$ cat src/rtl/gpio_mmio.sv
// Memory-mapped GPIO: OUT/IN/EDGE(W1C)/IRQ_EN registers, 2-flop input sync, level irq.
// Optional per-pin debounce compiled in with `define GPIO_DEBOUNCE_EN (IN latency becomes 2 + DEBOUNCE_CYCLES).
module gpio_mmio #(
    parameter int WIDTH           = 8,
    parameter int DEBOUNCE_CYCLES = 4
) (
    input  logic             clk,
    input  logic             rst,
    input  logic [3:0]       addr,
    input  logic             we,
    input  logic [31:0]      wdata,
    output logic [31:0]      rdata,
    input  logic [WIDTH-1:0] gpio_port_in,
    output logic [WIDTH-1:0] gpio_port_out,
    output logic             irq
);

    logic [WIDTH-1:0] out_q;
    logic [WIDTH-1:0] irq_en_q;
    logic [WIDTH-1:0] edge_q;
    logic [WIDTH-1:0] edge_next;
    logic [WIDTH-1:0] sync1;
    logic [WIDTH-1:0] sync2;
    logic [WIDTH-1:0] in_q;
    logic [WIDTH-1:0] in_next;
    logic [WIDTH-1:0] rise;
    logic [WIDTH-1:0] wmask;
    logic             wr_out;
    logic             wr_edge;
    logic             wr_irq_en;
    logic             unused_bits;

    assign wmask       = wdata[WIDTH-1:0];
    assign wr_out      = we && (addr[3:2] == 2'd0);
    assign wr_edge     = we && (addr[3:2] == 2'd2);
    assign wr_irq_en   = we && (addr[3:2] == 2'd3);
    assign unused_bits = ^{addr[1:0], wdata};

    always_ff @(posedge clk or negedge rst) begin
        if (!rst) begin
            sync1 <= '0;
            sync2 <= '0;
        end else begin
            sync1 <= gpio_port_in;
            sync2 <= sync1;
        end
    end

`ifdef GPIO_DEBOUNCE_EN
    localparam logic [7:0] CNT_LAST = 8'(DEBOUNCE_CYCLES - 1);

    logic [7:0]       cnt_q    [WIDTH];
    logic [7:0]       cnt_next [WIDTH];
    logic [WIDTH-1:0] in_reg;

    // A pin's counter only runs while the synchronized value disagrees with IN;
    // the DEBOUNCE_CYCLES-th consecutive disagreeing sample commits the new value.
    always_comb begin
        in_next = in_reg;
        for (int i = 0; i < WIDTH; i++) begin
            cnt_next[i] = '0;
            if (sync2[i] != in_reg[i]) begin
                if (cnt_q[i] == CNT_LAST) begin
                    in_next[i] = sync2[i];
                end else begin
                    cnt_next[i] = cnt_q[i] + 8'd1;
                end
            end
        end
    end

    always_ff @(posedge clk or negedge rst) begin
        if (!rst) begin
            in_reg <= '0;
            for (int i = 0; i < WIDTH; i++) begin
                cnt_q[i] <= '0;
            end
        end else begin
            in_reg <= in_next;
            for (int i = 0; i < WIDTH; i++) begin
                cnt_q[i] <= cnt_next[i];
            end
        end
    end

    assign in_q = in_reg;
`else
    // Without debounce the second synchronizer stage is IN itself.
    assign in_next = sync1;
    assign in_q    = sync2;
`endif

    // Edges are detected on the value IN is about to take, so EDGE and IN update together.
    assign rise      = in_next & ~in_q;
    assign edge_next = (edge_q & ~(wr_edge ? wmask : '0)) | rise;

    always_ff @(posedge clk or negedge rst) begin
        if (!rst) begin
            out_q    <= '0;
            irq_en_q <= '0;
            edge_q   <= '0;
        end else begin
            if (wr_out) begin
                out_q <= wmask;
            end
            if (wr_irq_en) begin
                irq_en_q <= wmask;
            end
            edge_q <= edge_next;
        end
    end

    always_comb begin
        rdata = '0;
        case (addr[3:2])
            2'd0:    rdata[WIDTH-1:0] = out_q;
            2'd1:    rdata[WIDTH-1:0] = in_q;
            2'd2:    rdata[WIDTH-1:0] = edge_q;
            default: rdata[WIDTH-1:0] = irq_en_q;
        endcase
    end

    assign gpio_port_out = out_q;
    assign irq           = |(edge_q & irq_en_q);

endmodule

$ cat config.mk
export PLATFORM = asap7
export DESIGN_NAME = gpio_mmio
export DESIGN_NICKNAME = d
export VERILOG_FILES = /design/src/rtl/gpio_mmio.sv
export SDC_FILE = /design/constraint.sdc
export NUM_CORES = 1
export LEC_CHECK = 0
export ABC_AREA = 1
export BUFFER_PORTS_ARGS = -buffer_cell BUFx2_ASAP7_75t_R
export CAP_MARGIN = 15
export CORE_AREA = 1.5 1.5 8.6 10.6
export CORNER = WC
export CTS_CLUSTER_SIZE = 10
export DETAILED_ROUTE_END_ITERATION = 8
export DIE_AREA = 0 0 10.1 12.1
export PLACE_DENSITY_LB_ADDON = 0.25
export RECOVER_POWER = 25
export SYNTH_ARGS = -nofsm -noshare
export SYNTH_HDL_FRONTEND = slang
export SYNTH_SLANG_ARGS = --single-unit
export TNS_END_PERCENT = 20
$ cat constraint.sdc
# times in ps, capacitances in fF
create_clock -name clk -period 330 [get_ports clk]
set_input_delay 49.5 -clock clk [delete_from_list [all_inputs] [get_ports clk]]
set_output_delay 49.5 -clock clk [all_outputs]
set_load 2 [all_outputs]
## After elaboration in Yosys (flattened, before gate mapping)

Cells that the tools add are included.

- Register bits after elaboration: 40
- Bits in latches: 0
- RAM bits: 0
- ROM bits: 0
- Input port bits: 47
- Output and inout bits: 41
- Logic and storage cells: 21
- Memories kept: 0

- $add $sub $neg: 0
- Multiply operators: 0
- Divide/modulo/power cells: 0
- Magnitude comparators: 0
- Equality and inequality tests: 3
- Shifts and indexed selects: 0
- Muxes and demuxes: 2
- Bitwise operators: 6
- Reduce and logical (&&, ||, !) cells: 5

Operators by type and width:

| operator | number |
|---|---|
| $and 8x8->8 | 3 |
| $pmux 8 s3 | 1 |
| $not 8->8 | 2 |
| $mux 8 | 1 |
| $or 8x8->8 | 1 |
| $reduce_or 8->1 | 1 |
| $eq 2x2->1 const B | 2 |
| $logic_and 1x1->1 | 3 |
| $eq 2x1->1 const B | 1 |
| $logic_not 2->1 | 1 |

## Longest topological paths before layout

Gate-level depths: netlist of the first run.

- Word-level depth: 6
- Gate-level depth with buffers: 6
- Mapped depth without buffers: 4

## Worst setup path after synthesis of the first run

OpenSTA, ideal clock, no wires.

- Path type: input to output
- Start: input port addr[2]
- End: output port rdata[3]
- Arrival: 230.4 ps
- Required time: 280.5 ps
- Setup slack: 50.1 ps
- Stages: 6
- Path buffers: 2
- Cell sequence: BUFx6f INVx1 BUFx2 NOR2x1 AOI22x1 NAND2x1

- Word-level cells in the longest chain between the ends: 2
- Elaborated cells on any way between the ends: 4
- Those cells by class: eq/ne (2); mux (1); reduce/logical (1)

Ends and longest elaborated chain:

| item | line | source |
|---|---|---|
| start, declared | 9 | `input logic [3:0] addr,` |
| $eq 2x2->1, or another cell as far along | 115 | `case (addr[3:2])` |
| $pmux 8 s3 * | 115 |  |
| end, declared | 12 | `output logic [31:0] rdata,` |

Mark *: on every way between the ends. The rest lies on a longest branch, timed or not.

## Worst setup path after layout of the first run

- Start: register irq_en_q[3]
- End: output port irq

- Word-level cells in the longest chain between the ends: 2

Ends and longest elaborated chain:

| item | line | source |
|---|---|---|
| start, declared | 19 | `logic [WIDTH-1:0] irq_en_q;` |
| start signal, assigned | 107 | `irq_en_q <= wmask;` |
| $and 8x8->8 | 124 | `assign irq = \|(edge_q & irq_en_q);` |
| $reduce_or 8->1 | 124 |  |
| end, declared | 15 | `output logic irq` |

Every way passes these cells.

==> results.md, run 1 <==
* Min Tclk post-route at 356 ps
* RSZ-0062 raised after global routing: true
* Post-DP HPWL at about 450 um
* Sw power at 88.4 uW
* Post-synthesis xor/xnor area fraction at 0%
* Clock share of power at 23.2%
* Count of pins over their slew limit at 0
* FF+latch count, synth at 40
* Area Growth Syn to Fin at 25.8%
* CTS Buffer Depth at 2
* # setup viols final at 9
* CP Capture Type: output port
* CTS Buf Count at 5
* Comb pwr share at 31.0%
* GP Congestion at between 0.5 and 0.6
* Hold/Removal Path Class: input port to flop
* Mapped Avg Cell Area at about 0.14 um2
* First-pass GRT wire length at around 950 um
* PnR worst setup slack at -26.3 ps
* Crit-path max FO at 2
* DR WL M4 at between 60 and 70 um
* Clock Skew at 6.88 ps
* Share of cells above drive strength 1 at 26.7%
* Final cell count without fillers at 395
* Simple-Gate Fraction of Synth Area at between 10% and 20%
* P_int at 160 uW
* Num ports at 88
* Grt ovf at 0
* Post-Place Setup Slack at ~3.9 ps
* Final ANT Viol Nets at 0
* DRC errors left at 0
* Site Rows at 33
* DIE WIDTH at just over 10 um
* Total wire length at just under 600 um
* Mapped Area at 31.0 um2
* DR pass1 iterations at 3
* Rel. slew slack at 49.2%
* Worst path required time at 281 ps
* Die Ht at 12.1 um
* Final hold viol count at 0
* Most frequent cells in the layout: BUFx2 (63), DFFASRHQNx1 (40), TIEHIx1 (40)
* Leakage at 0.313 uW
* Starting Density at between 40% and 50%
* Slew @ Worst Pin at 163 ps
* Power density cells at 6380 nW/um2
* Synth unique cells at 21
* Post-synthesis sequential area ratio at 49.0%
* Kind of critical path: flop to output port
* DR WL/cell at 1.46 um
* Cells after DPL at 367
* CTS tree: done
* Vias in the first global route at 2042
* Top FF cell, synth: DFFASRHQNx1
* # clock sinks at 40
* Gr usage total at 6.08%
* Worst Path Arrival at ~300 ps
* IO buf count at 37
* Clock transition at the registers of the reported paths at 51 ps
* N_diodes at 0
* Htree depth at 2
* TNS Setup at -114 ps
* Post-Syn Instances at ~220
* Clock latency on the worst-skew pair at 78 ps
* Fin nets at approximately 380
* Post-synthesis adder-cell area fraction at 0%
* Sequential Power Share at 45.8%
* Most common cell after layout, fill and taps aside: BUFx2
* DR vias/cell at 5.31
* Core ar. at around 63 um2
* Failing checks: negative setup slack
* Max VDD drop at 1.65 mV
* Synth Warn # at 1
* Worst Setup Start Kind: flop
* M2 wire length at approximately 190 um
* CTS Root Cell: BUFx2
* Outcome: complete, but fails checks
* Die area at approximately 120 um2
* DR iter-0 viols at 30
* Sw frac at approximately 36%
* WL M3 at 287 um
* Vias at 2097
* Final worst-path cycle share at 108%
* Max-cap violations at 0
* Pin count of the biggest net entering global routing at 18
* Largest family of logic cells by synthesized area: compound AO/OA/AOI/OAI gates
* Ys async rst share at 100%
* Fmax at ~2800 MHz
* Post-synthesis compound-gate area fraction at approximately 22%
sequential cells by signal, indices dropped and copies added (netlist names):
name,flops
gpio_port_out,8
in_q,8
in_next,8
edge_q,8
irq_en_q,8
path summary, 6_finish.rpt:
| check | endpoint | slack [ps] | cells past startpoint | from |
|---|---|---|---|---|
| worst max-delay path | irq | -26 | 4 | irq_en_q[3] |
| worst min-delay path | irq_en_q[1] | 5 | 3 | wdata[1] |
| worst max register to register | edge_q[1] | 94 | 4 | edge_q[1] |
| worst min register to register | in_q[0] | 66 | 1 | in_next[0] |
| max in group asynchronous | edge_q[0] | 259 | 3 | rst |
| min in group asynchronous | irq_en_q[5] | 19 | 3 | rst |
layer usage:
layer / track usage, % / vias up / part of all wire, %
M2: 12.6 / 1113 / 33
M5: 2.51 / 0 / 5.4
M7: 0 / - / 0
M4: 2.73 / 42 / 11
M1: - / 811 / -
M3: 12.0 / 131 / 50
M6: 0 / 0 / 0
through the flow:
stage / cell area, um2 / power (uW) / util (%) / hold WS [ps]
CTS: 38.9 / 250 / 61.7 / 2.47
global route: 39.0 / 259 / 61.8 / 0.0715
global placement: 36.6 / 188 / 58.1 / 56.2
detailed placement: 36.6 / 189 / 58.1 / 56.4
finish: 39.0 / 248 / 61.8 / 4.87
floorplan: 33.7 / 174 / - / 21.3
synthesized netlist by cell type, types with 4 or more instances:
| library cell | number | area (um2) |
|---|---|---|
| DFFASRHQNx1 | 40 | 15.2 |
| AOI21x1 | 12 | 1.40 |
| INVx1 | 42 | 1.84 |
| AOI22x1 | 4 | 0.583 |
| OAI21x1 | 32 | 3.73 |
| NAND2x1 | 26 | 2.27 |
| OAI22x1 | 4 | 0.583 |
| AO21x1 | 6 | 0.525 |
| AND3x1 | 6 | 0.525 |
| BUFx2 | 25 | 1.82 |
| NOR2x1 | 10 | 0.875 |
| INVx2 | 4 | 0.233 |
layout make-up:
type                       count  area [um2]
fill                         365        24.1
sequential                    40        15.2
multi-input combinational    106        11.3
timing repair buffer          66        4.94
tie                           64        2.80
inverter                      46        2.16
tap                           66        1.92
clock buffer                   7       0.642
logic make-up after synthesis:
group	after synthesis
other	2
and+or+nand+nor	48
AOI/OAI and AO/OA	58
DFF	40
buffers and inverters	74
what timing repair did:
action,in CTS,in global routing
hold buffers,18,0
endpoints found under the hold margin,25,0
resized for setup,7,5
setup buffers,3,0
setup endpoints to repair,9,9
pin swaps,7,5
power groups by stage:
stage | Combinational [uW] | Sequential (uW) | Clock (uW)
after floorplan | 58.4 | 115 | 0
after detailed placement | 72.8 | 116 | 0
after CTS | 77.4 | 113 | 58.9
after global placement | 72.2 | 116 | 0
final | 77.0 | 114 | 57.7
after global routing | 82.4 | 115 | 62.3
worst max-delay path, stage by stage (launching register included):
cell and delay (ps):
DFFASRHQNx1 115, OAI22x1 34, NOR2x1 27, NAND2x1 22, BUFx3 30
Power figures use the tool's default switching activity.
==> run 2: changes to the inputs <==
- BUFFER_PORTS_ARGS: -buffer_cell BUFx2_ASAP7_75t_R -> -buffer_cell BUFx3_ASAP7_75t_R
==> run 2 against run 1 <==
Effect of this change: the run still ends with negative setup slack unresolved; worst hold slack improved by 7.0 ps; total power rose by 1.6%; sequential cell count is the same; clock power rose by 2%; combinational power rose by 3.8%; cell count increased by 1.0%; critical path type unchanged; largest power group unchanged.
==> results.md, run 2 (synthesis results as in run 1) <==
* Leakage at 0.324 uW (+3.5%)
* Crit path max-delay family: flip-flops
* Hold Crit Start: gpio_port_in[7]
* Ordered list of cells on the worst path: OAI22x1 -> NOR2x1 -> NAND2x1 -> BUFx3
* Final worst-path cycle share at 108% (+0.23 points)
* Failing checks: negative setup slack
* Min Tclk post-route at 357 ps (+0.767 ps)
* Crit-path max FO at 3 (+1)
* Worst Setup Start Kind: flop
* Share of cells above drive strength 1 at 27.0% (+0.28 points)
* Sw frac at 35.5% (-0.13 points)
* Worst Path Arrival at 308 ps (about the same)
* Final cell count without fillers at 399 (+1.0%)
* M2 wire length at 205 um (+6.2%)
* CTS Root Cell: BUFx2
* Final hold viol count at 0 (unchanged)
* Final ANT Viol Nets at 0 (unchanged)
* Hold/Removal Path Class: input port to flop
* Worst path required time at 281 ps (about the same)
* Grt ovf at 0 (unchanged)
* Rel. slew slack at 16.6% (-33 points)
* Gr usage total at 6.09% (+0.015 points)
* Critical Path Start: edge_q[5]
* Final Core Density at 62.7% (+0.86 points)
* Worst r2r src: edge_q[1]
* Num ports at 88 (unchanged)
* DIE WIDTH at 10.1 um (unchanged)
* Post-DP HPWL at 442 um (-2.1%)
* CP Capture Type: output port
* DR WL/cell at 1.44 um (-1.3%)
* WL M3 at 290 um (+1.0%)
* Comb pwr share at 31.6% (+0.6 points)
* Clock Skew at 4.08 ps (-2.80 ps)
* Area Growth Syn to Fin at 27.5%
* IO buf count at 37 (unchanged)
* Sw power at 89.5 uW (+1.2%)
* # setup viols final at 9 (unchanged)
* Starting Density at 49.1% (unchanged)
* CTS tree: done
* Cells after DPL at 364 (-0.82%)
* Outcome: complete, but fails checks
* Kind of critical path: flop to output port
* Slowest cell on crit path: DFFASRHQNx1
* Total wire length at 576 um (-0.35%)
* Max-cap violations at 0 (unchanged)
* Htree depth at 2 (unchanged)
* Slew @ Worst Pin at 267 ps (+104 ps)
* P_int at 163 uW (+1.8%)
* Vias in the first global route at 2064 (+1.1%)
* DR iter-0 viols at 20 (-33%)
* Die area at 122 um2 (unchanged)
* Power density cells at 6390 nW/um2 (+0.21%)
* Pin count of the biggest net entering global routing at 41 (+23)
* Die Ht at 12.1 um (unchanged)
* DR WL M4 at 52 um (-20%)
* Core ar. at 63.0 um2 (unchanged)
* Most common cell after layout, fill and taps aside: BUFx2
* Fmax at 2800 MHz (-0.21%)
* CP bufs+invs at 1 (unchanged)
* Sequential Power Share at 45.0% (-0.8 points)
* Count of pins over their slew limit at 0 (unchanged)
* Clock transition at the registers of the reported paths at 56 ps (+4 ps)
* Fin nets at 379 (+0.80%)
* RSZ-0062 raised after global routing: true
* First-pass GRT wire length at 953 um (+0.42%)
* DR vias/cell at 5.30 (-0.11%)
* CTS Buffer Depth at 2 (unchanged)
* Max VDD drop at 2.00 mV (+21%)
* Clock latency on the worst-skew pair at 77 ps (about the same)
* N_diodes at 0 (unchanged)
* GP Congestion at 0.508 (-1.5%)
* # clock sinks at 40 (unchanged)
* DRC errors left at 0 (unchanged)
* Most frequent cells in the layout: BUFx2 (46), DFFASRHQNx1 (40), TIEHIx1 (40)
* Clock share of power at 23.3% (about the same)
* CTS Buf Count at 5 (unchanged)
* Site Rows at 33 (unchanged)
* DR pass1 iterations at 2 (-1)
* CP peak stage delay at 121 ps (+6 ps)
* PnR worst setup slack at -27.0 ps (-0.767 ps)
* Vias at 2116 (+0.91%)
==> run 2: timing repair <==
item                                   4_1_cts  5_1_grt
endpoints found under the hold margin       50       12
setup buffers                                1        1
setup endpoints to repair                    9        9
gates resized for setup                      4        0
pin swaps                                    9        1
hold buffers                                19        6
==> run 2: per-stage QoR <==
stage               TNS, ps  hold WS [ps]  instance area, um2  power, uW  setup WS, ps
finish                 -139          11.8                39.5        252         -27.0
CTS                    -167         0.769                39.1        253         -30.2
global placement      -14.0          54.1                36.9        191         -2.67
floorplan                 0          21.3                33.7        174          50.1
global route           -287          7.00                39.5        262         -42.1
detailed placement    -17.6          54.2                36.9        192         -3.66
==> run 2: routing by layer <==
metal  GRT usage (%)  vias up  part of all wire, %
M4              2.70       39                  9.0
M6                 0        0                    0
M2              12.2     1132                   36
M5              2.14        0                  4.9
M7                 0        -                    0
M1                 -      818                    -
M3              12.6      127                   50
==> run 2: final timing paths <==
check,cells past startpoint,to,slack [ps]
max,4,irq,-27
min,3,in_next[7],12
max reg2reg,4,edge_q[1],97
min reg2reg,1,in_q[7],72
max in group asynchronous,2,in_next[4],227
min in group asynchronous,2,gpio_port_out[3],39
==> run 2: worst reg2reg max path, delay by kind of cell (launching register included) <==
kind            cells  stage delay [ps]
buf+inv             2               58
flops               1              114
simple gates        1               22
compound gates      1               18
==> run 2: power groups by stage <==
stage | Clock (uW) | Sequential (uW) | Combinational [uW]
3_3_place_gp | 0 | 116 | 75.4
5_1_grt | 62.9 | 114 | 85.0
4_1_cts | 59.9 | 114 | 79.6
2_1_floorplan | 0 | 115 | 58.4
6_report | 58.9 | 114 | 79.9
3_5_place_dp | 0 | 116 | 76.0
==> run 2: area by class of cell <==
cell class	count	area [um2]
clock buffer	8	0.685
multi-input combinational	106	11.3
timing repair buffer	69	5.47
sequential	40	15.2
inverter	46	2.13
fill	397	23.5
tie	64	2.80
tap	66	1.92
